This design was run with a modified .lib file in place of the original IHP SG13G2 PDK's. Gate delays, capacitances and power were changed (see the excerpt below), so these are not the results of the original IHP SG13G2. The PDK's .lef, .gds and wire RC files are unchanged.

===== config.mk =====
export PLATFORM = ihp-sg13g2
export DESIGN_NAME = spmdv_stream_feeder_flat
export DESIGN_NICKNAME = d
export VERILOG_FILES = /design/src/rtl/spmdv_pkg.sv /design/src/rtl/spmdv_stream_feeder_if.sv /design/src/rtl/spmdv_feed_counter.sv /design/src/rtl/spmdv_stream_feeder.sv /design/src/flat_wrapper.sv
export SDC_FILE = /design/constraint.sdc
export NUM_CORES = 1
export LEC_CHECK = 0
export BUFFER_PORTS_ARGS = -buffer_cell sg13g2_buf_2
export CORE_UTILIZATION = 60
export CTS_BUF_LIST = sg13g2_buf_8
export DETAILED_ROUTE_END_ITERATION = 6
export LIB_FILES = /design/modified/sg13g2_stdcell_typ_1p20V_25C.lib
export PLACE_DENSITY = 0.87
export SETUP_SLACK_MARGIN = 0.4
export SYNTH_ARGS = -nofsm -noshare
export SYNTH_HDL_FRONTEND = slang
export SYNTH_HIERARCHICAL = 1
export SYNTH_SLANG_ARGS = --single-unit

===== constraint.sdc =====
create_clock -name clk -period 6.1 [get_ports clk]
set_input_delay 0.305 -clock clk [delete_from_list [all_inputs] [get_ports clk]]
set_output_delay 0.305 -clock clk [all_outputs]
set_load 0.05 [all_outputs]

===== src/rtl/spmdv_pkg.sv =====
// Shared constants and state encoding for the SpMDV raw-byte load protocol.
// INIT_BYTES is derived from the three init regions so the layout stays in one place.
package spmdv_pkg;

   localparam int unsigned W_BYTES    = 12288;
   localparam int unsigned IDX_BYTES  = 12288;
   localparam int unsigned BIAS_BYTES = 256;
   localparam int unsigned INIT_BYTES = W_BYTES + IDX_BYTES + BIAS_BYTES;
   localparam int unsigned VEC_BYTES  = 4096;
   localparam int unsigned NUM_BATCH  = 4;
   localparam int unsigned ADDR_W     = 16;

   typedef enum logic [2:0] {
      ST_IDLE  = 3'd0,
      ST_START = 3'd1,
      ST_INIT  = 3'd2,
      ST_VWAIT = 3'd3,
      ST_VEC   = 3'd4
   } feed_state_e;

endpackage


===== src/rtl/spmdv_stream_feeder_if.sv =====
// Host/accelerator/source-memory signals of the stream feeder.
// master = the feeder itself, slave = the host side (memory, accelerator, control).
interface spmdv_stream_feeder_if #(
   parameter int unsigned ADDR_W = spmdv_pkg::ADDR_W
) ();

   logic              start;
   logic              start_init;
   logic              ld_w_request;
   logic              raw_data_request;
   logic              mem_ren;
   logic [ADDR_W-1:0] mem_addr;
   logic [7:0]        mem_q;
   logic [7:0]        raw_input;
   logic              w_input_valid;
   logic              raw_data_valid;
   logic              init_done;
   logic              batch_done;
   logic              err;

   modport master (
      input  start, ld_w_request, raw_data_request, mem_q,
      output start_init, mem_ren, mem_addr, raw_input,
             w_input_valid, raw_data_valid, init_done, batch_done, err
   );

   modport slave (
      output start, ld_w_request, raw_data_request, mem_q,
      input  start_init, mem_ren, mem_addr, raw_input,
             w_input_valid, raw_data_valid, init_done, batch_done, err
   );

endinterface


===== src/rtl/spmdv_feed_counter.sv =====
// Loadable byte counter with enable; saturates at LIMIT and flags it with tc.
// Load has priority over enable.
module spmdv_feed_counter #(
   parameter int unsigned WIDTH = 16,
   parameter int unsigned LIMIT = 1
) (
   input  logic             clk,
   input  logic             rst,
   input  logic             load,
   input  logic [WIDTH-1:0] load_val,
   input  logic             en,
   output logic [WIDTH-1:0] count,
   output logic             tc
);

   logic [WIDTH-1:0] count_q, count_d;

   assign count = count_q;
   assign tc    = (count_q == WIDTH'(LIMIT));

   always_comb begin
      count_d = count_q;
      if (load) begin
         count_d = load_val;
      end else if (en && !tc) begin
         count_d = count_q + WIDTH'(1);
      end
   end

   always_ff @(posedge clk or posedge rst) begin
      if (rst) begin
         count_q <= '0;
      end else begin
         count_q <= count_d;
      end
   end

endmodule


===== src/rtl/spmdv_stream_feeder.sv =====
// Host-side transmitter: streams init bytes then vector batches from a sync source memory
// to the SpMDV accelerator, one byte per request cycle with a fixed one-cycle read latency.
module spmdv_stream_feeder #(
   parameter int unsigned INIT_BYTES = spmdv_pkg::INIT_BYTES,
   parameter int unsigned VEC_BYTES  = spmdv_pkg::VEC_BYTES,
   parameter int unsigned NUM_BATCH  = spmdv_pkg::NUM_BATCH,
   parameter int unsigned ADDR_W     = spmdv_pkg::ADDR_W
) (
   input  logic                   clk,
   input  logic                   rst,
   spmdv_stream_feeder_if.master  bus
);

   import spmdv_pkg::*;

   localparam int unsigned BATCH_W = (NUM_BATCH > 1) ? $clog2(NUM_BATCH) : 1;

   feed_state_e        state_q, state_d;
   logic [BATCH_W-1:0] batch_q, batch_d;
   logic               w_valid_q, w_valid_d;
   logic               r_valid_q, r_valid_d;
   logic               init_done_q, init_done_d;
   logic               batch_done_q, batch_done_d;
   logic               err_q, err_d;

   logic [ADDR_W-1:0]  init_cnt, vec_cnt, vec_base;
   logic               init_tc, vec_tc, vec_last;
   logic               init_issue, vec_issue, vec_clr, viol;
   logic               ld, rdr;

   assign ld       = bus.ld_w_request;
   assign rdr      = bus.raw_data_request;
   assign vec_last = (vec_cnt == ADDR_W'(VEC_BYTES - 1));
   assign vec_base = ADDR_W'(INIT_BYTES) + ADDR_W'(batch_q) * ADDR_W'(VEC_BYTES);

   spmdv_feed_counter #(.WIDTH(ADDR_W), .LIMIT(INIT_BYTES)) u_init_cnt (
      .clk      (clk),
      .rst      (rst),
      .load     (1'b0),
      .load_val ('0),
      .en       (init_issue),
      .count    (init_cnt),
      .tc       (init_tc)
   );

   spmdv_feed_counter #(.WIDTH(ADDR_W), .LIMIT(VEC_BYTES)) u_vec_cnt (
      .clk      (clk),
      .rst      (rst),
      .load     (vec_clr),
      .load_val ('0),
      .en       (vec_issue),
      .count    (vec_cnt),
      .tc       (vec_tc)
   );

   always_comb begin
      state_d      = state_q;
      batch_d      = batch_q;
      init_done_d  = init_done_q;
      batch_done_d = 1'b0;
      init_issue   = 1'b0;
      vec_issue    = 1'b0;
      vec_clr      = 1'b0;
      viol         = ld && rdr;

      unique case (state_q)
         ST_IDLE: begin
            viol = viol | ld | rdr;
            if (bus.start) state_d = ST_START;
         end
         ST_START: begin
            viol       = viol | rdr;
            init_issue = ld && !rdr && !init_tc;
            state_d    = ST_INIT;
         end
         ST_INIT: begin
            viol       = viol | rdr;
            init_issue = ld && !rdr && !init_tc;
            if (init_tc) state_d = ST_VWAIT;
         end
         ST_VWAIT: begin
            viol      = viol | ld;
            vec_issue = rdr && !ld;
            if (vec_issue) state_d = ST_VEC;
         end
         ST_VEC: begin
            viol = viol | ld;
            // The final byte of a batch goes out even if the request has already dropped.
            vec_issue = !ld && !vec_tc && (rdr || vec_last);
            if (vec_tc) begin
               vec_clr = 1'b1;
               state_d = ST_VWAIT;
            end
         end
         default: state_d = ST_IDLE;
      endcase

      if (init_issue && (init_cnt == ADDR_W'(INIT_BYTES - 1))) init_done_d = 1'b1;
      if (vec_issue && vec_last) begin
         batch_done_d = 1'b1;
         batch_d      = (batch_q == BATCH_W'(NUM_BATCH - 1)) ? '0 : batch_q + BATCH_W'(1);
      end

      w_valid_d = init_issue;
      r_valid_d = vec_issue;
      err_d     = err_q | viol;
   end

   always_ff @(posedge clk or posedge rst) begin
      if (rst) begin
         state_q      <= ST_IDLE;
         batch_q      <= '0;
         w_valid_q    <= 1'b0;
         r_valid_q    <= 1'b0;
         init_done_q  <= 1'b0;
         batch_done_q <= 1'b0;
         err_q        <= 1'b0;
      end else begin
         state_q      <= state_d;
         batch_q      <= batch_d;
         w_valid_q    <= w_valid_d;
         r_valid_q    <= r_valid_d;
         init_done_q  <= init_done_d;
         batch_done_q <= batch_done_d;
         err_q        <= err_d;
      end
   end

   always_comb begin
      bus.start_init     = (state_q == ST_START);
      bus.mem_ren        = init_issue | vec_issue;
      bus.mem_addr       = '0;
      if (init_issue)     bus.mem_addr = init_cnt;
      else if (vec_issue) bus.mem_addr = vec_base + vec_cnt;
      bus.raw_input      = (w_valid_q | r_valid_q) ? bus.mem_q : '0;
      bus.w_input_valid  = w_valid_q;
      bus.raw_data_valid = r_valid_q;
      bus.init_done      = init_done_q;
      bus.batch_done     = batch_done_q;
      bus.err            = err_q;
   end

endmodule

===== src/flat_wrapper.sv =====
// flat-port wrapper written by rule: the top's interface ports become plain ports
module spmdv_stream_feeder_flat import spmdv_pkg::*;
#(
   parameter int unsigned INIT_BYTES = spmdv_pkg::INIT_BYTES,
   parameter int unsigned VEC_BYTES  = spmdv_pkg::VEC_BYTES,
   parameter int unsigned NUM_BATCH  = spmdv_pkg::NUM_BATCH,
   parameter int unsigned ADDR_W     = spmdv_pkg::ADDR_W
)
  (clk, rst, bus_start, bus_ld_w_request, bus_raw_data_request, bus_mem_q, bus_start_init, bus_mem_ren, bus_mem_addr, bus_raw_input, bus_w_input_valid, bus_raw_data_valid, bus_init_done, bus_batch_done, bus_err);
  spmdv_stream_feeder_if #(.ADDR_W(ADDR_W)) bus_i ();
  input  logic clk;
  input  logic rst;
  input wire logic [$bits(bus_i.start)-1:0] bus_start;
  input wire logic [$bits(bus_i.ld_w_request)-1:0] bus_ld_w_request;
  input wire logic [$bits(bus_i.raw_data_request)-1:0] bus_raw_data_request;
  input wire logic [$bits(bus_i.mem_q)-1:0] bus_mem_q;
  output wire logic [$bits(bus_i.start_init)-1:0] bus_start_init;
  output wire logic [$bits(bus_i.mem_ren)-1:0] bus_mem_ren;
  output wire logic [$bits(bus_i.mem_addr)-1:0] bus_mem_addr;
  output wire logic [$bits(bus_i.raw_input)-1:0] bus_raw_input;
  output wire logic [$bits(bus_i.w_input_valid)-1:0] bus_w_input_valid;
  output wire logic [$bits(bus_i.raw_data_valid)-1:0] bus_raw_data_valid;
  output wire logic [$bits(bus_i.init_done)-1:0] bus_init_done;
  output wire logic [$bits(bus_i.batch_done)-1:0] bus_batch_done;
  output wire logic [$bits(bus_i.err)-1:0] bus_err;
  assign bus_i.start = bus_start;
  assign bus_i.ld_w_request = bus_ld_w_request;
  assign bus_i.raw_data_request = bus_raw_data_request;
  assign bus_i.mem_q = bus_mem_q;
  assign bus_start_init = bus_i.start_init;
  assign bus_mem_ren = bus_i.mem_ren;
  assign bus_mem_addr = bus_i.mem_addr;
  assign bus_raw_input = bus_i.raw_input;
  assign bus_w_input_valid = bus_i.w_input_valid;
  assign bus_raw_data_valid = bus_i.raw_data_valid;
  assign bus_init_done = bus_i.init_done;
  assign bus_batch_done = bus_i.batch_done;
  assign bus_err = bus_i.err;
  spmdv_stream_feeder #(.INIT_BYTES(INIT_BYTES), .VEC_BYTES(VEC_BYTES), .NUM_BATCH(NUM_BATCH), .ADDR_W(ADDR_W)) u_core (.clk(clk), .rst(rst), .bus(bus_i));
endmodule

===== ihp-sg13g2_excerpts/config.mk =====
# From ihp-sg13g2/config.mk (excerpt)
# A value set with ?= is a default, which the design's own settings replace.
export DONT_USE_CELLS += \
sg13g2_lgcp_1 \
sg13g2_sighold \
sg13g2_slgcp_1 \
sg13g2_dfrbp_2
export CORE_MARGIN ?= 17.5
export PLACE_DENSITY ?= 0.65
export MIN_ROUTING_LAYER    ?= Metal2
export MAX_ROUTING_LAYER    ?= Metal5

===== ihp-sg13g2_excerpts/tech.lef =====
# From ihp-sg13g2/lef/sg13g2_tech.lef (excerpt)
LAYER Metal2
  TYPE ROUTING ;
  DIRECTION VERTICAL ;
  PITCH 0.48 ;
  WIDTH 0.20 ;
END Metal2
LAYER Metal3
  TYPE ROUTING ;
  DIRECTION HORIZONTAL ;
  PITCH 0.42 ;
  WIDTH 0.20 ;
END Metal3
LAYER Metal4
  TYPE ROUTING ;
  DIRECTION VERTICAL ;
  PITCH 0.48 ;
  WIDTH 0.20 ;
END Metal4
LAYER Metal5
  TYPE ROUTING ;
  DIRECTION HORIZONTAL ;
  PITCH 0.42 ;
  WIDTH 0.20 ;
END Metal5
# From ihp-sg13g2/lef/sg13g2_stdcell.lef (excerpt)
SITE CoreSite
  CLASS CORE ;
  SIZE 0.48 BY 3.78 ;
END CoreSite

===== ihp-sg13g2_excerpts/setRC.tcl =====
# From ihp-sg13g2/setRC.tcl (excerpt)
# Resistance in kohm and capacitance in pF, per um of wire. Final timing uses extracted values instead.
set_layer_rc -layer Metal2 -resistance 2.53519E-03 -capacitance 1.69121E-04
set_layer_rc -layer Metal3 -resistance 1.54329E-03 -capacitance 1.82832E-04
set_layer_rc -layer Metal4 -resistance 6.31424E-04 -capacitance 1.66454E-04
set_layer_rc -layer Metal5 -resistance 6.84051E-04 -capacitance 8.57431E-05
set_wire_rc -signal -resistance 2.07259E-03 -capacitance 1.73072E-04
set_wire_rc -clock -resistance 2.48603E-03 -capacitance 1.44812E-04

===== ihp-sg13g2_excerpts/modified/cells.lib =====
/* modified .lib (not the original values) */
/* An excerpt, not the whole library; the values are the modified ones that the flow read. Cells:
   for some kinds of gate, the type with the most total area after synthesis of the first run. It
   also covers part of the worst setup path after synthesis of the first run. Delay tables are given
   for some arcs of that path, cut to the rows and columns near its slews and loads. Of an arc's
   conditions, only those that set its delay on the path are kept. Further tables are examples, with
   their first few index points only. Other cells, attributes and tables are omitted. */
/* /design/modified/sg13g2_stdcell_typ_1p20V_25C.lib (modified) */
library (sg13g2_stdcell_typ_1p20V_25C) {
  delay_model : table_lookup;
  capacitive_load_unit (1,pf);
  leakage_power_unit : "1pW";
  time_unit : "1ns";
  voltage_unit : "1V";
  nom_voltage : 1.2;
  power_lut_template (POWER_7x7ds1) {
    variable_1 : input_transition_time;
    variable_2 : total_output_net_capacitance;
  }
  lu_table_template (TIMING_DELAY_7x7ds1) {
    variable_1 : input_net_transition;
    variable_2 : total_output_net_capacitance;
  }
  power_lut_template (passive_POWER_7x1ds1) {
    variable_1 : input_transition_time;
  }
  cell (sg13g2_a21oi_1) {
    area : 9.072;
    cell_leakage_power : 43.5013;
    pin (Y) {
      direction : "output";
      function : "!((A1*A2)+B1)";
    }
    pin (A1) {
      direction : "input";
      capacitance : 0.00280295;
    }
    pin (A2) {
      direction : "input";
      capacitance : 0.00283603;
    }
    pin (B1) {
      direction : "input";
      capacitance : 0.00267681;
    }
  }
  cell (sg13g2_a22oi_1) {
    area : 10.8486;
    pin (Y) {
      direction : "output";
      function : "!((A1*A2)+(B1*B2))";
      timing () {
        related_pin : "A2";
        timing_sense : negative_unate;
        timing_type : combinational;
        when : "(A1 * B1)";
        cell_fall (TIMING_DELAY_7x7ds1) {
          index_1 ("0.0186, 0.0966");
          index_2 ("0.001, 0.0234");
          values ( \
            "0.0420926, 0.124716", \
            "0.0683569, 0.157195" \
          );
        }
      }
    }
    pin (A1) {
      direction : "input";
      capacitance : 0.00288636;
    }
    pin (A2) {
      direction : "input";
      capacitance : 0.00287899;
    }
    pin (B1) {
      direction : "input";
      capacitance : 0.00282522;
    }
    pin (B2) {
      direction : "input";
      capacitance : 0.00280431;
    }
  }
  cell (sg13g2_and2_1) {
    area : 9.072;
    pin (X) {
      direction : "output";
      function : "(A*B)";
      timing () {
        related_pin : "A";
        timing_sense : positive_unate;
        timing_type : combinational;
        cell_fall (TIMING_DELAY_7x7ds1) {
          index_1 ("0.0186, 0.0966, 0.174");
          index_2 ("0.001, 0.0234, 0.039");
          values ( \
            "0.072167, 0.143741, 0.188444", \
            "0.11512, 0.188479, 0.233362", \
            "0.141892, 0.217302, 0.26245" \
          );
        }
      }
    }
    pin (A) {
      direction : "input";
      capacitance : 0.00203405;
    }
    pin (B) {
      direction : "input";
      capacitance : 0.0020289;
    }
  }
  cell (sg13g2_and4_1) {
    area : 14.5152;
    cell_leakage_power : 109.374;
    pin (X) {
      direction : "output";
      function : "(A*B*C*D)";
    }
    pin (A) {
      direction : "input";
      capacitance : 0.00189582;
    }
    pin (B) {
      direction : "input";
      capacitance : 0.00199663;
    }
    pin (C) {
      direction : "input";
      capacitance : 0.00199295;
    }
    pin (D) {
      direction : "input";
      capacitance : 0.00199932;
    }
  }
  cell (sg13g2_buf_4) {
    area : 14.5152;
    cell_leakage_power : 155.183;
    pin (X) {
      direction : "output";
      function : "A";
      timing () {
        related_pin : "A";
        timing_sense : positive_unate;
        timing_type : combinational;
        cell_fall (TIMING_DELAY_7x7ds1) {
          index_1 ("0.0186, 0.0966");
          index_2 ("0.001, 0.0936");
          values ( \
            "0.051829, 0.105116", \
            "0.0828714, 0.136996" \
          );
        }
      }
    }
    pin (A) {
      direction : "input";
      capacitance : 0.00370215;
    }
  }
  cell (sg13g2_dfrbpq_1) {
    area : 48.9888;
    cell_leakage_power : 347.151;
    pin (Q) {
      direction : "output";
      function : "IQ";
      timing () {
        related_pin : "CLK";
        timing_sense : non_unate;
        timing_type : rising_edge;
        cell_fall (TIMING_DELAY_7x7ds1) {
          index_1 ("0.0186, 0.0966");
          index_2 ("0.001, 0.0234, 0.039, 0.0648");
          values ( \
            "0.155828, 0.211209, 0.246168, 0.303868", \
            "0.193813, 0.249322, 0.284419, 0.342088" \
          );
        }
      }
    }
    pin (CLK) {
      direction : "input";
      capacitance : 0.00299125;
      internal_power () {
        rise_power (passive_POWER_7x1ds1) {
          index_1 ("0.0186, 0.0966, 0.174");
          values ( \
            "0.0219831, 0.0212144, 0.0212669" \
          );
        }
      }
    }
    pin (D) {
      direction : "input";
      capacitance : 0.00153319;
    }
    pin (RESET_B) {
      direction : "input";
      capacitance : 0.00549359;
    }
    ff (IQ,IQN) {
      clear : "RESET_B'";
      clocked_on : "CLK";
      next_state : "D";
    }
  }
  cell (sg13g2_inv_1) {
    area : 5.4432;
    cell_leakage_power : 30.8716;
    pin (Y) {
      direction : "output";
      function : "!(A)";
      timing () {
        related_pin : "A";
        timing_sense : negative_unate;
        timing_type : combinational;
        cell_rise (TIMING_DELAY_7x7ds1) {
          index_1 ("0.0186, 0.0966, 0.174");
          index_2 ("0.001, 0.0234");
          values ( \
            "0.0232381, 0.0959335", \
            "0.0450117, 0.143938", \
            "0.055889, 0.181964" \
          );
        }
      }
    }
    pin (A) {
      direction : "input";
      capacitance : 0.00217926;
    }
  }
  cell (sg13g2_mux2_1) {
    area : 18.144;
    cell_leakage_power : 147.803;
    pin (X) {
      direction : "output";
      function : "(!S*A0)+(S*A1)";
      timing () {
        related_pin : "A0";
        timing_sense : positive_unate;
        timing_type : combinational;
        cell_rise (TIMING_DELAY_7x7ds1) {
          index_1 ("0.0186, 0.0966, 0.174");
          index_2 ("0.001, 0.0234, 0.039");
          values ( \
            "0.0902045, 0.170837, 0.221519", \
            "0.130753, 0.211765, 0.262558", \
            "0.158346, 0.240378, 0.291334" \
          );
        }
      }
    }
    pin (A0) {
      direction : "input";
      capacitance : 0.00247469;
    }
    pin (A1) {
      direction : "input";
      capacitance : 0.0025673;
    }
    pin (S) {
      direction : "input";
      capacitance : 0.00449478;
    }
  }
  cell (sg13g2_nand2_1) {
    area : 7.2576;
    cell_leakage_power : 43.0602;
    pin (Y) {
      direction : "output";
      function : "!(A*B)";
      internal_power () {
        related_pin : "B";
        rise_power (POWER_7x7ds1) {
          index_1 ("0.0186, 0.0966, 0.174");
          index_2 ("0.001, 0.0234");
          values ( \
            "0.00289641, 0.00311548", \
            "0.00266989, 0.00291335", \
            "0.00284264, 0.00282178" \
          );
        }
      }
    }
    pin (A) {
      direction : "input";
      capacitance : 0.00242418;
    }
    pin (B) {
      direction : "input";
      capacitance : 0.00250162;
    }
  }
  cell (sg13g2_nand4_1) {
    area : 10.8864;
    pin (Y) {
      direction : "output";
      function : "!(A*B*C*D)";
      timing () {
        related_pin : "A";
        timing_sense : negative_unate;
        timing_type : combinational;
        cell_fall (TIMING_DELAY_7x7ds1) {
          index_1 ("0.0186, 0.0966, 0.174");
          index_2 ("0.001, 0.0234");
          values ( \
            "0.0497137, 0.205503", \
            "0.0724569, 0.234466", \
            "0.0884816, 0.263388" \
          );
        }
      }
    }
    pin (A) {
      direction : "input";
      capacitance : 0.00241167;
    }
    pin (B) {
      direction : "input";
      capacitance : 0.00252869;
    }
    pin (C) {
      direction : "input";
      capacitance : 0.00254442;
    }
    pin (D) {
      direction : "input";
      capacitance : 0.00251945;
    }
  }
  cell (sg13g2_nor2b_1) {
    area : 9.072;
    cell_leakage_power : 87.2729;
    pin (Y) {
      direction : "output";
      function : "!(A+!B_N)";
    }
    pin (A) {
      direction : "input";
      capacitance : 0.00318659;
    }
    pin (B_N) {
      direction : "input";
      capacitance : 0.00246986;
    }
  }
  cell (sg13g2_nor4_1) {
    area : 10.8864;
    pin (Y) {
      direction : "output";
      function : "!(A+B+C+D)";
      timing () {
        related_pin : "A";
        timing_sense : negative_unate;
        timing_type : combinational;
        cell_fall (TIMING_DELAY_7x7ds1) {
          index_1 ("0.0186, 0.0966");
          index_2 ("0.001, 0.0234");
          values ( \
            "0.032126, 0.091769", \
            "0.069725, 0.143946" \
          );
        }
      }
    }
    pin (A) {
      direction : "input";
      capacitance : 0.00325556;
    }
    pin (B) {
      direction : "input";
      capacitance : 0.00327327;
    }
    pin (C) {
      direction : "input";
      capacitance : 0.00323984;
    }
    pin (D) {
      direction : "input";
      capacitance : 0.00308752;
    }
  }
  cell (sg13g2_o21ai_1) {
    area : 9.072;
    cell_leakage_power : 50.656;
    pin (Y) {
      direction : "output";
      function : "!((A1+A2)*B1)";
      timing () {
        related_pin : "A1";
        timing_sense : negative_unate;
        timing_type : combinational;
        cell_rise (TIMING_DELAY_7x7ds1) {
          index_1 ("0.0186, 0.0966");
          index_2 ("0.001, 0.0234, 0.039");
          values ( \
            "0.0842203, 0.28177, 0.41704", \
            "0.120139, 0.3226, 0.458227" \
          );
        }
      }
      internal_power () {
        related_pin : "B1";
        rise_power (POWER_7x7ds1) {
          index_1 ("0.0186, 0.0966, 0.174");
          index_2 ("0.001, 0.0234");
          values ( \
            "0.0027273, 0.00355435", \
            "0.00248032, 0.00317425", \
            "0.0027191, 0.0029413" \
          );
        }
      }
    }
    pin (A1) {
      direction : "input";
      capacitance : 0.00273096;
    }
    pin (A2) {
      direction : "input";
      capacitance : 0.00270589;
    }
    pin (B1) {
      direction : "input";
      capacitance : 0.0025998;
    }
  }
  cell (sg13g2_or2_1) {
    area : 9.072;
    cell_leakage_power : 50.5538;
    pin (X) {
      direction : "output";
      function : "(A+B)";
    }
    pin (A) {
      direction : "input";
      capacitance : 0.0017775;
    }
    pin (B) {
      direction : "input";
      capacitance : 0.00165393;
    }
  }
  cell (sg13g2_or4_1) {
    area : 14.5152;
    pin (X) {
      direction : "output";
      function : "(A+B+C+D)";
      timing () {
        related_pin : "C";
        timing_sense : positive_unate;
        timing_type : combinational;
        cell_fall (TIMING_DELAY_7x7ds1) {
          index_1 ("0.0966, 0.174, 0.3294");
          index_2 ("0.001, 0.0234");
          values ( \
            "0.228319, 0.33218", \
            "0.253745, 0.358622", \
            "0.294201, 0.402626" \
          );
        }
      }
    }
    pin (A) {
      direction : "input";
      capacitance : 0.00186325;
    }
    pin (B) {
      direction : "input";
      capacitance : 0.00179795;
    }
    pin (C) {
      direction : "input";
      capacitance : 0.00177436;
    }
    pin (D) {
      direction : "input";
      capacitance : 0.00171525;
    }
  }
  cell (sg13g2_tielo) {
    area : 7.2576;
    cell_leakage_power : 27.1886;
    pin (L_LO) {
      direction : "output";
      function : "0";
    }
  }
  cell (sg13g2_xor2_1) {
    area : 14.5152;
    cell_leakage_power : 70.2305;
    pin (X) {
      direction : "output";
      function : "(A^B)";
      timing () {
        related_pin : "A";
        timing_sense : non_unate;
        timing_type : combinational;
        cell_rise (TIMING_DELAY_7x7ds1) {
          index_1 ("0.0186, 0.0966");
          index_2 ("0.001, 0.0234, 0.039");
          values ( \
            "0.0728205, 0.236427, 0.348481", \
            "0.108301, 0.277471, 0.389889" \
          );
        }
      }
    }
    pin (A) {
      direction : "input";
      capacitance : 0.00482603;
    }
    pin (B) {
      direction : "input";
      capacitance : 0.00431391;
    }
  }
}

(results with the modified .lib)
Cells and area after synthesis of the first run, for the excerpt's cell types
- instances and area (library cell ; count ; area of all instances (µm²)):
    dfrbpq_1 ; 42 ; 2057.5
    nand2_1 ; 62 ; 450.0
    o21ai_1 ; 46 ; 417.3
    xor2_1 ; 21 ; 304.8
    nand4_1 ; 21 ; 228.6
    nor2b_1 ; 17 ; 154.2
    inv_1 ; 27 ; 147.0
    nor4_1 ; 13 ; 141.5
    a21oi_1 ; 12 ; 108.9
    mux2_1 ; 6 ; 108.9
    and4_1 ; 6 ; 87.1
    and2_1 ; 9 ; 81.6
    a22oi_1 ; 6 ; 65.1
    buf_4 ; 4 ; 58.1
    or2_1 ; 3 ; 27.2
    or4_1 ; 1 ; 14.5
    tielo ; 1 ; 7.3
    types not in the excerpt (17) ; 95 ; 1054.2
    all cells ; 392 ; 5513.7

Slew, load and delay along the worst setup path after synthesis of the first run
No wires, ideal clock.
- path kind: reg-to-reg
- launch clock arrival: 0.0000 ns
- arcs (library cell ; timing arc ; edge in and out ; input slew (ns) ; output load (pF) ; cell delay (ns) ; output arrival (ns)):
    dfrbpq_1 ; CLK->Q ; rise->fall ; 0.0000 ; 0.0300 ; 0.2169 ; 0.2169
    inv_1 ; A->Y ; fall->rise ; 0.0992 ; 0.0065 ; 0.0699 ; 0.2868
    nor4_1 ; A->Y ; rise->fall ; 0.0561 ; 0.0020 ; 0.0531 ; 0.3398
    and4_1 ; D->X ; fall->fall ; 0.0533 ; 0.0082 ; 0.1440 ; 0.4839
    nor2b_1 ; A->Y ; fall->rise ; 0.0508 ; 0.0055 ; 0.0792 ; 0.5631
    a22oi_1 ; A2->Y ; rise->fall ; 0.0760 ; 0.0070 ; 0.0849 ; 0.6480
    nand3b_1 ; A_N->Y ; fall->fall ; 0.0682 ; 0.0151 ; 0.1592 ; 0.8072
    and2_1 ; A->X ; fall->fall ; 0.1352 ; 0.0036 ; 0.1369 ; 0.9441
    buf_4 ; A->X ; fall->fall ; 0.0335 ; 0.0326 ; 0.0760 ; 1.0201
    buf_16 ; A->X ; fall->fall ; 0.0330 ; 0.0250 ; 0.0616 ; 1.0818
    inv_1 ; A->Y ; fall->rise ; 0.0176 ; 0.0172 ; 0.0754 ; 1.1572
    and4_1 ; D->X ; rise->rise ; 0.0864 ; 0.0027 ; 0.2178 ; 1.3749
    buf_2 ; A->X ; rise->rise ; 0.0492 ; 0.0196 ; 0.0826 ; 1.4575
    nand4_1 ; A->Y ; rise->fall ; 0.0433 ; 0.0132 ; 0.1425 ; 1.6000
    or4_1 ; C->X ; fall->fall ; 0.1573 ; 0.0024 ; 0.2548 ; 1.8548
    nand3_1 ; C->Y ; fall->rise ; 0.0493 ; 0.0015 ; 0.0391 ; 1.8939
- arrival time: 1.8939 ns
- data required time: 5.9805 ns
- slack: 4.0866 ns

(results with the modified .lib)
==> results.md, run 1 <==
- CORE AREA: between 0.008 and 0.009 mm^2
- Slew headroom: 0.865
- Clock latency on the worst-skew pair: approximately 140 ps
- Largest net degree at the start of global routing: 36
- Cell chain of the critical path: buf_1 -> nor4_1 -> and4_1 -> nor2b_1 -> a22oi_1 -> nand3b_1 -> and2_1 -> inv_1 -> and4_1 -> nand4_1 -> or4_1 -> nand3_1
- Worst EP arrival: about 2300 ps
- Max cap viols: 0
- GRT Total Usage: 0.0916
- Static Leak: slightly below 0.09 uW
- Synth top area cells: dfrbpq_1, nand2_1, o21ai_1
- Crit Path Category: flip-flop to flip-flop
- Initial Util: 0.636
- Syn-to-layout area delta: 16.0%
- Die area: 0.0171 mm^2
- Fin nets: 507
- Antenna violations before repair: 0
- Reg-to-reg slack, setup: roughly 3800 ps
- Worst-Margin Slew: 338 ps
- Max-fanout violation count: 0
- Hold Vio Cnt, Final: 0
- Longest Clk Path Bufs: 2
- Status: complete, no violations
- WL/cell: 23.2 um
- Hold-fix buffers, CTS: 0
- Endpoints failing setup: 0
- YS warnings: 6
- Sequential share of the synthesized area: 0.373
- Critical path launch point: u_core/u_vec_cnt/count[5]
- Io pins: 44
- Post-layout total power: 1310 uW
- Period utilisation layout: 0.378
- Pwr Density: just over 200 mW/mm^2
- Average vias per placed instance: 6.21
- Metal2 usage: 0.246
- Top FF cell, synth: dfrbpq_1
- RSZ-0062 raised after global routing: false
- # rows: 24
- Top post-synthesis cells by count: nand2_1, o21ai_1, dfrbpq_1
- Post-synth top area share: 0.373
- First-pass GRT wire length: around 18000 um
- Largest stage delay, worst path: ~350 ps
- Most frequent cell after synthesis: nand2_1
- Syn_area_per_cell: 14.1 um^2
- Top cell family by delay on the critical path: simple AND/OR/NAND/NOR gates
- Worst Min Path Start: u_core/bus.init_done
- Minimum hold slack: 275 ps
- Metal4 usage: 0.00356
- Seq cells post-synth: 42
- Clock Pin Slew Worst Setup and Hold Paths: 20 ps
- Startpoint Class: flip-flop
- Max Fclk: 434 MHz
- VDD IR-drop max: between 2 and 3 mV
- Gr busiest metal: Metal2
- Routability cong.: 0.587
- Drt total wl: around 12000 um
- GRT Metal3 Usage: 0.132
- PortBufs: 43
- Final Util: 0.738
- Post-CTS setup buffers: 0
- Min Tclk post-route: approximately 2300 ps
- Post-Syn Instances: 392
- Ratio of cells with drive above 1 in the final layout: 0.114
- Cell variety after synth: 34
- Slew Limit Fails: 0
- Hold Crit Class: flip-flop to flip-flop
- Setup Total Neg Slack: 0 ps
- DR iter-0 viols: 255
- Global route overflow: 0
- First-pass iteration count of the detailed router: 5
- Crit-path slowest cell: and4_1
- Num tapcells: 0
- DRT antenna net count: 0
- R2R Path Start: u_core/u_vec_cnt/count[5]
- CTS Buf Count: 9
- Vias in the first global route: 2900
- Post-synth top area cell: dfrbpq_1
- CTS tree: done
- H-tree depth: 3
- CP dominant cell by count: and4_1
- Crit end category: flip-flop
- Ant. Diodes: 0
- Post_cts resized: 0
- Worst EP required: 6120 ps
- Via count: roughly 3100
- Die Width: 131 um
- Clk sink count: 42
- DRC violations left: 0
- Root buf cell: buf_8
- Buf+Inv Stages, Crit Path: 2
- Crit Path Max Fanout: 7
- Syn Std Cell Area: roughly 0.0055 mm^2
- Skew final: approximately 2.8 ps
- Die height: 131 um
- Detail Placement HPWL: 8870 um
[state kept, by name, summed over array words and instances (netlist names)]
name,count
u_core/bus.raw_data_valid,1
u_core/bus.w_input_valid,1
u_core/bus.init_done,1
u_core/u_vec_cnt/count,16
u_core/bus.batch_done,1
u_core/state_q,3
u_core/u_init_cnt/count,16
u_core/batch_q,2
u_core/bus.err,1
[cells by family after synthesis]
family,after synthesis,synth area share
simple gates,197,0.329
other cells,1,0.00132
flops,42,0.373
mux,7,0.0234
compound gates,71,0.124
buf+inv,42,0.0648
xor+xnor,32,0.0842
[worst register-to-register path, stage delays in order (launching register included)]
cell and delay, ps:
dfrbpq_1 210, buf_1 130, nor4_1 80, and4_1 150, nor2b_1 90, a22oi_1 110
nand3b_1 200, and2_1 170, inv_1 130, and4_1 350, nand4_1 250, or4_1 280
nand3_1 40
[power by group]
| group | internal [uW] | switching (uW) |
|---|---|---|
| sequential | 816 | 29.1 |
| clock | 172 | 76.9 |
| combinational | 91.7 | 128 |
[cells in the final DEF (no fill, tap or decap), drive strengths merged, types with 17 or more instances in the layout]
cell type	n
inv	33
nand4	21
tielo	33
xor2	21
nand2	62
buf	83
o21ai	46
nor2b	17
dfrbpq	42
nand3	20
[layer usage]
metal | vias to the layer above | wire [um]
Metal3 | 112 | 4970
Metal2 | 1407 | 5970
Metal1 | 1574 | -
Metal5 | - | 0
Metal4 | 0 | 610
[worst paths after layout]
kind | endpoint | cells past startpoint
max | u_core/u_vec_cnt/count[14] | 12
min | u_core/bus.init_done | 1
max reg2reg | u_core/u_vec_cnt/count[14] | 12
min reg2reg | u_core/bus.init_done | 1
max in group asynchronous | u_core/bus.w_input_valid | 3
min in group asynchronous | u_core/u_init_cnt/count[3] | 2
[area by class of cell]
cell class | count | area [um^2]
Inverter | 27 | 147
Timing Repair Buffer | 74 | 615
Sequential cell | 42 | 2060
Fill cell | 418 | 2270
Tie cell | 33 | 240
Clock inverter | 6 | 32.7
Clock buffer | 9 | 212
Multi-Input combinational cell | 307 | 3090
[per-stage QoR]
step	worst slack, ps	instance area, um^2	instances
floorplan	4090	5750	424
global placement	3980	6150	483
detailed placement	3820	6150	483
CTS	3800	6400	498
global route	3580	6400	498
finish	3790	6400	498
No activity file was read; power rests on OpenSTA's default activity.
==> run 2, diff against run 1 <==
--- a/config.mk
+++ b/config.mk
@@ -5,12 +5,13 @@
 export SDC_FILE = /design/constraint.sdc
 export NUM_CORES = 1
 export LEC_CHECK = 0
+export ABC_AREA = 1
 export BUFFER_PORTS_ARGS = -buffer_cell sg13g2_buf_2
-export CORE_UTILIZATION = 60
+export CORE_UTILIZATION = 54
 export CTS_BUF_LIST = sg13g2_buf_8
 export DETAILED_ROUTE_END_ITERATION = 6
 export LIB_FILES = /design/modified/sg13g2_stdcell_typ_1p20V_25C.lib
-export PLACE_DENSITY = 0.87
+export PLACE_DENSITY = 0.83
 export SETUP_SLACK_MARGIN = 0.4
 export SYNTH_ARGS = -nofsm -noshare
 export SYNTH_HDL_FRONTEND = slang
==> constraint.sdc (replaced) <==
create_clock -name clk -period 1.9 [get_ports clk]
set_input_delay 0.095 -clock clk [delete_from_list [all_inputs] [get_ports clk]]
set_output_delay 0.095 -clock clk [all_outputs]
set_load 0.05 [all_outputs]
(results with the modified .lib)
==> results.md, run 2 <==
- Hold Crit Class: primary input to flip-flop (was flip-flop to flip-flop)
- Detail Placement HPWL: 8910 um (was 8870 um)
- Vias in the first global route: 3142 (was 2900)
- Worst-Margin Slew: 339 ps (was 338 ps)
- Post-layout total power: 4950 uW (was 1310 uW)
- Die height: 136 um (was 131 um)
- Period utilisation layout: 0.785
- Routability cong.: 0.509 (was 0.587)
- Die Width: 136 um (was 131 um)
- First-pass GRT wire length: 19000 um (was 18000 um)
- Post-synth top area share: 0.374 (was 0.373)
- Longest Clk Path Bufs: 2 (unchanged)
- Reg area: 0.00210 mm^2 (was 0.00206 mm^2)
- CP dominant cell by count: nand2_2 (was and4_1)
- Die area: 0.0185 mm^2 (was 0.0171 mm^2)
- Antenna violations before repair: 0 (unchanged)
- Ratio of cells with drive above 1 in the final layout: 0.262 (was 0.114)
- Skew final: 2.14 ps (was 2.78 ps)
- Sequential share of the synthesized area: 0.374 (was 0.373)
- Post-Syn Instances: 448 (was 392)
- Static Leak: 0.107 uW (was 0.0870 uW)
- PortBufs: 43 (unchanged)
- DRC violations left: 0 (unchanged)
- Placed Cells: 543 (was 483)
- Synth top area cells: dfrbpq_1, nand2_1, nand3_1 (was dfrbpq_1, nand2_1, o21ai_1)
- First-pass iteration count of the detailed router: 4 (was 5)
- Share of power burned in the clock network: 0.161 (was 0.189)
- Largest net degree at the start of global routing: 11 (was 36)
- Net Sw Power: 974 uW (was 234 uW)
- Metal2 Wirelength: 6300 um (was 5970 um)
- Largest stage delay, worst path: 180 ps (was 350 ps)
- Hold Vio Cnt, Final: 0 (unchanged)
- Io pins: 44 (unchanged)
- Post-synth top area cell: dfrbpq_1 (unchanged)
- Internal power: 3970 uW (was 1080 uW)
- Endpoints failing setup: 0 (unchanged)
- Area of placed instances: 0.00622 mm^2 (was 0.00615 mm^2)
- # rows: 26 (was 24)
- Syn Std Cell Area: 0.00550 mm^2 (was 0.00551 mm^2)
- Syn-to-layout area delta: 33.6% (was 16.0%)
- Commonest non-fill, non-tap cell in the layout: nand2_1 (unchanged)
- Startpoint Class: flip-flop (unchanged)
- Worst EP required: 1800 ps (was 6120 ps)
- Clock latency on the worst-skew pair: 140 ps (about the same)
- Root buf cell: buf_8 (unchanged)
- Initial Util: 0.558 (was 0.636)
- Crit Path Max Fanout: 6 (was 7)
- VDD IR-drop max: 8.25 mV (was 2.81 mV)
- Fillers: 440 (was 418)
- Crit Path Category: flip-flop to primary output (was flip-flop to flip-flop)
- Finished Layout Cells: 592 (was 498)
- YS warnings: 6 (unchanged)
- Syn_area_per_cell: 12.3 um^2 (was 14.1 um^2)
- Worst EP arrival: 1400 ps (was 2330 ps)
- Via count: 3302 (was 3093)
- Top cell family by delay on the critical path: simple AND/OR/NAND/NOR gates (unchanged)
- Crit-path slowest cell: dfrbpq_2 (was and4_1)
- Top FF cell, synth: dfrbpq_1 (unchanged)
- Clock Pin Slew Worst Setup and Hold Paths: 20 ps (about the same)
- Hold-fix buffers, CTS: 0 (unchanged)
- Seq cells post-synth: 42 (unchanged)
- RSZ-0062 raised after global routing: true (was false)
- Fin nets: 601 (was 507)
- WL Metal3: 5410 um (was 4970 um)
- Drt total wl: 12300 um (was 11500 um)
- Average vias per placed instance: 5.58 (was 6.21)
- Slew headroom: 0.865 (about the same)
- Num tapcells: 0 (unchanged)
- Max Fclk: 670 MHz
- Max-fanout violation count: 0 (unchanged)
- Comb pwr share: 0.250 (was 0.167)
- Pwr Density: 673 mW/mm^2 (was 205 mW/mm^2)
- CTS tree: done (unchanged)
- Max cap viols: 0 (unchanged)
- Top post-synthesis cells by count: nand2_1, nand3_1, inv_1 (was nand2_1, o21ai_1, dfrbpq_1)
- Ant. Diodes: 0 (unchanged)
- H-tree depth: 3 (unchanged)
- Final Cell Area: 0.00736 mm^2 (was 0.00640 mm^2)
- DR iter-0 viols: 325 (was 255)
- Most frequent cells in the layout: nand2_1, nand3_1, inv_1 (was nand2_1, o21ai_1, buf_2)
- Slew Limit Fails: 0 (unchanged)
- Sw frac: 0.197 (was 0.178)
- Most frequent cell after synthesis: nand2_1 (unchanged)
- WL/cell: 20.8 um (was 23.2 um)
- DRT antenna net count: 0 (unchanged)
- CTS Buf Count: 9 (unchanged)
- Buf+Inv Stages, Crit Path: 5 (was 2)
- GRT Total Usage: 0.0909 (was 0.0916)
- Routed wl Metal4: 618 um (was 610 um)
- Status: complete, no violations (unchanged)
- Reg-to-reg slack, setup: 420 ps (was 3790 ps)
- Min Tclk post-route: 1490 ps
- Crit end category: primary output (was flip-flop)
- Cell chain of the critical path: nor2_2 -> nand3_1 -> nor4_2 -> nand2_1 -> inv_2 -> nand3b_1 -> nand2b_1 -> inv_2 -> nand2_2 -> nand2_2 -> buf_8 -> buf_16 -> nand3_1 -> nand2_2 -> buf_8 (was buf_1 -> nor4_1 -> and4_1 -> nor2b_1 -> a22oi_1 -> nand3b_1 -> and2_1 -> inv_1 -> and4_1 -> nand4_1 -> or4_1 -> nand3_1)
- Flop pwr share: 0.589 (was 0.644)
- Global route overflow: 0 (unchanged)
- Setup Total Neg Slack: 0 ps (unchanged)
- CORE AREA: 0.00986 mm^2 (was 0.00867 mm^2)
- Multi-input gate area: 0.00324 mm^2 (was 0.00309 mm^2)
- Cell variety after synth: 30 (was 34)
- Clk sink count: 42 (unchanged)
run 2: changes by cell type after synthesis, sizes merged, moves of 16 or more:
cell   before  now
inv        27   54
xor2       21    5
nand2      62  135
o21ai      46   11
nand3      20   55
nor2       16   33
run 2: layout make-up:
class,count,share of cell area
Multi-Input combinational cell,344,0.440
Sequential cell,42,0.285
Timing Repair Buffer,100,0.159
Inverter,54,0.0459
Tie cell,37,0.0365
Clock buffer,9,0.0289
Clock inverter,6,0.00444
run 2: power by group through the flow:
stage	clock network, uW	logic [uW]	registers, uW
2_1_floorplan	0	667	2870
3_3_place_gp	0	885	2890
3_5_place_dp	0	909	2890
4_1_cts	803	990	2900
5_1_grt	852	1330	2930
6_report	796	1240	2910
run 2: metal layers:
metal / vias up / GRT usage / share of wire
Metal3: 114 / 0.141 / 0.44
Metal1: 1736 / - / -
Metal5: - / 0 / 0.0011
Metal4: 3 / 0 / 0.050
Metal2: 1449 / 0.232 / 0.51
run 2: repair_timing:
action | CTS | global route
pin swaps | 3 | 22
setup buffers | 8 | 26
resized for setup | 36 | 96
endpoints found under the setup margin | 38 | 49
run 2: cell families (layout without fill, tap and decap cells):
logic type | after synthesis | count (layout) | share of synthesized area
AND/OR/NAND/NOR | 298 | 298 | 0.456
XOR/XNOR | 14 | 14 | 0.0369
flip-flops | 42 | 42 | 0.374
AO/OA/AOI/OAI | 32 | 32 | 0.0570
buffers and inverters | 61 | 169 | 0.0745
other | 1 | 37 | 0.00132
run 2: stage by stage:
step           hold WS, ps  utilization  setup WS [ps]
2_1_floorplan          204            -            497
3_3_place_gp           264        0.630            322
3_5_place_dp           270        0.630            267
4_1_cts                144        0.678            392
5_1_grt                158        0.746            293
6_report               154        0.746            408
run 2: path summary, 6_finish.rpt:
check / from / depth (start not counted) / endpoint
max: u_core/u_vec_cnt/count[13] / 15 / bus_mem_addr[14]
min: bus_raw_data_request / 3 / u_core/state_q[2]
min in group asynchronous: rst / 2 / u_core/bus.w_input_valid
min reg2reg: u_core/bus.init_done / 1 / u_core/bus.init_done
max in group asynchronous: rst / 4 / u_core/u_init_cnt/count[9]
max reg2reg: u_core/u_vec_cnt/count[5] / 16 / u_core/u_vec_cnt/count[13]
run 2: tightest hold or removal path, delay by kind of cell:
kind / cells / cell delay [ps]
buffers and inverters: 1 / 60
and+or+nand+nor: 2 / 100
==> run 3, diff against run 2 <==
--- a/config.mk
+++ b/config.mk
@@ -5,13 +5,13 @@
 export SDC_FILE = /design/constraint.sdc
 export NUM_CORES = 1
 export LEC_CHECK = 0
-export ABC_AREA = 1
+export ABC_AREA = 0
 export BUFFER_PORTS_ARGS = -buffer_cell sg13g2_buf_2
-export CORE_UTILIZATION = 54
+export CORE_UTILIZATION = 60
 export CTS_BUF_LIST = sg13g2_buf_8
 export DETAILED_ROUTE_END_ITERATION = 6
 export LIB_FILES = /design/modified/sg13g2_stdcell_typ_1p20V_25C.lib
-export PLACE_DENSITY = 0.83
+export PLACE_DENSITY = 0.87
 export SETUP_SLACK_MARGIN = 0.4
 export SYNTH_ARGS = -nofsm -noshare
 export SYNTH_HDL_FRONTEND = slang
==> constraint.sdc (replaced) <==
create_clock -name clk -period 1.4 [get_ports clk]
set_input_delay 0.07 -clock clk [delete_from_list [all_inputs] [get_ports clk]]
set_output_delay 0.07 -clock clk [all_outputs]
set_load 0.05 [all_outputs]
(results with the modified .lib)
==> results.md, run 3 (synthesized netlist as in run 1, its figures left out) <==
- Status: finished with violations (was complete, no violations)
- Violated checks: negative setup slack
- Root buf cell: buf_8 (unchanged)
- Reg-to-reg slack, setup: -680 ps (was 420 ps)
- PortBufs: 43 (unchanged)
- Skew final: 6.22 ps (was 2.14 ps)
- Die area: 0.0171 mm^2 (was 0.0185 mm^2)
- Hold Crit Class: primary input to flip-flop (unchanged)
- Static Leak: 0.0674 uW (was 0.107 uW)
- DRT antenna net count: 0 (unchanged)
- Crit end category: flip-flop (was primary output)
- CTS Buf Count: 9 (unchanged)
- Crit-path slowest cell: dfrbpq_2 (unchanged)
- Syn-to-layout area delta: 45.5% (was 33.6%)
- WL/cell: 35.7 um (was 20.8 um)
- H-tree depth: 3 (unchanged)
- VDD IR-drop max: 8.12 mV (was 8.25 mV)
- Num tapcells: 0 (unchanged)
- Finished Layout Cells: 622 (was 592)
- Clk sink count: 42 (unchanged)
- DR iter-0 viols: 732 (was 325)
- # rows: 24 (was 26)
- Cell chain of the critical path: nor4_2 -> and4_1 -> nor2b_2 -> a22oi_1 -> nand3b_1 -> and2_2 -> inv_8 -> and4_1 -> buf_2 -> nand4_1 -> xor2_1 -> o21ai_1 (was nor2_2 -> nand3_1 -> nor4_2 -> nand2_1 -> inv_2 -> nand3b_1 -> nand2b_1 -> inv_2 -> nand2_2 -> nand2_2 -> buf_8 -> buf_16 -> nand3_1 -> nand2_2 -> buf_8)
- CORE AREA: 0.00867 mm^2 (was 0.00986 mm^2)
- Initial Util: 0.636 (was 0.558)
- Average vias per placed instance: 7.42 (was 5.58)
- RSZ-0062 raised after global routing: true (unchanged)
- Hold Vio Cnt, Final: 0 (unchanged)
- CTS tree: done (unchanged)
- Routability cong.: 0.583 (was 0.509)
- Pwr Density: 821 mW/mm^2 (was 673 mW/mm^2)
- Slew Limit Fails: 0 (unchanged)
- WL Metal3: 8500 um (was 5410 um)
- Max Used Layer: Metal5 (unchanged)
- First-pass iteration count of the detailed router: 5 (was 4)
- Min Tclk post-route: 2080 ps
- Metal2 Wirelength: 8570 um (was 6300 um)
- Endpoints failing setup: 50 (was 0)
- Worst EP arrival: 2070 ps (was 1400 ps)
- Final setup margin: -677 ps (was 408 ps)
- Worst EP required: 1390 ps (was 1800 ps)
- Worst-Margin Slew: 258 ps (was 339 ps)
- Clock latency on the worst-skew pair: 150 ps (was 140 ps)
- Global route overflow: 0 (unchanged)
- Crit Path Max Fanout: 6 (unchanged)
- Max cap viols: 0 (unchanged)
- Largest stage delay, worst path: 210 ps (was 180 ps)
- Crit Path Category: flip-flop to flip-flop (was flip-flop to primary output)
- Slew headroom: 0.897 (was 0.865)
- Longest Clk Path Bufs: 2 (unchanged)
- Max Fclk: 481 MHz
- Via count: 4615 (was 3302)
- Fillers: 172 (was 440)
- Routed wl Metal4: 5000 um (was 618 um)
- Antenna violations before repair: 0 (unchanged)
- First-pass GRT wire length: 27400 um (was 19000 um)
- GRT Total Usage: 0.144 (was 0.0909)
- Fin nets: 630 (was 601)
- Startpoint Class: flip-flop (unchanged)
- Post-layout total power: 6590 uW (was 4950 uW)
- Clock Pin Slew Worst Setup and Hold Paths: 30 ps (was 20 ps)
- Vias in the first global route: 3770 (was 3142)
- Largest net degree at the start of global routing: 36 (was 11)
- DRC violations left: 0 (unchanged)
- Ratio of cells with drive above 1 in the final layout: 0.280 (was 0.262)
- Io pins: 44 (unchanged)
- Period utilisation layout: 1.48
- Final Util: 0.926 (was 0.746)
- Max-fanout violation count: 0 (unchanged)
- Ant. Diodes: 0 (unchanged)
- Die height: 131 um (was 136 um)
- Commonest non-fill, non-tap cell in the layout: buf_1 (was nand2_1)
- Placed Cells: 552 (was 543)
- Most frequent cells in the layout: buf_1, buf_2, nand2_1 (was nand2_1, nand3_1, inv_1)
- Detail Placement HPWL: 9740 um (was 8910 um)
- Die Width: 131 um (was 136 um)
- Post-placement setup slack: -309 ps (was 267 ps)
- CP dominant cell by count: and4_1 (was nand2_2)
- Drt total wl: 22200 um (was 12300 um)
## run 3: cell count changes in the layout (fill, tap and decap cells not counted), sizes merged, moves of 17 or more
cell,before,now
inv,60,34
nand2,135,62
nor2,33,16
nand3,55,20
buf,109,206
o21ai,11,46
## run 3: final timing paths
kind | from | end | cells after the start
min in group asynchronous | rst | u_core/bus.w_input_valid | 2
worst max-delay path | u_core/u_vec_cnt/count[4] | u_core/u_vec_cnt/count[9] | 12
worst max register to register | u_core/u_vec_cnt/count[4] | u_core/u_vec_cnt/count[9] | 12
worst min register to register | u_core/bus.init_done | u_core/bus.init_done | 1
max in group asynchronous | rst | u_core/u_vec_cnt/count[5] | 3
worst min-delay path | bus_start | u_core/state_q[0] | 5
## run 3: power breakdown
group / switching [uW] / internal, uW
logic: 932 / 822
registers: 87.5 / 3600
clock network: 392 / 752
total: 1410 / 5180
## run 3: repair_timing
| action | 4_1_cts | 5_1_grt |
|---|---|---|
| setup buffers | 32 | 22 |
| hold endpoints to repair | 0 | 0 |
| setup endpoints to repair | 57 | 66 |
| hold buffers | 0 | 0 |
| resized for setup | 59 | 40 |
| pin swaps | 24 | 26 |
## run 3: worst max-delay path: cells and delay by family (launching register included)
kind	cells	cell delay [ps]
compound gates	2	320
buf+inv	2	150
xor+xnor	1	190
flops	1	210
simple gates	7	1060
## run 3: routing by layer
| metal | global-route usage | up-vias |
|---|---|---|
| Metal5 | 0 | - |
| Metal4 | 0.0356 | 39 |
| Metal3 | 0.189 | 661 |
| Metal2 | 0.380 | 2094 |
| Metal1 | - | 1821 |
## run 3: final cells by class
type	instances	area, um^2	share of cell area
clock buffer	9	212	0.0265
clock inverter	7	38.1	0.00475
inverter	27	171	0.0213
multi-input combinational	307	3320	0.414
sequential	42	2110	0.263
tie	33	240	0.0298
timing repair buffer	197	1930	0.240
## run 3: per-stage QoR
stage	hold WS, ps	TNS (ps)	area, um^2
finish	225	-21670	8030
global route	226	-23460	8030
CTS	190	-8560	7640
detailed placement	275	-7140	6840
global placement	266	-5550	6840
floorplan	190	-8360	5890
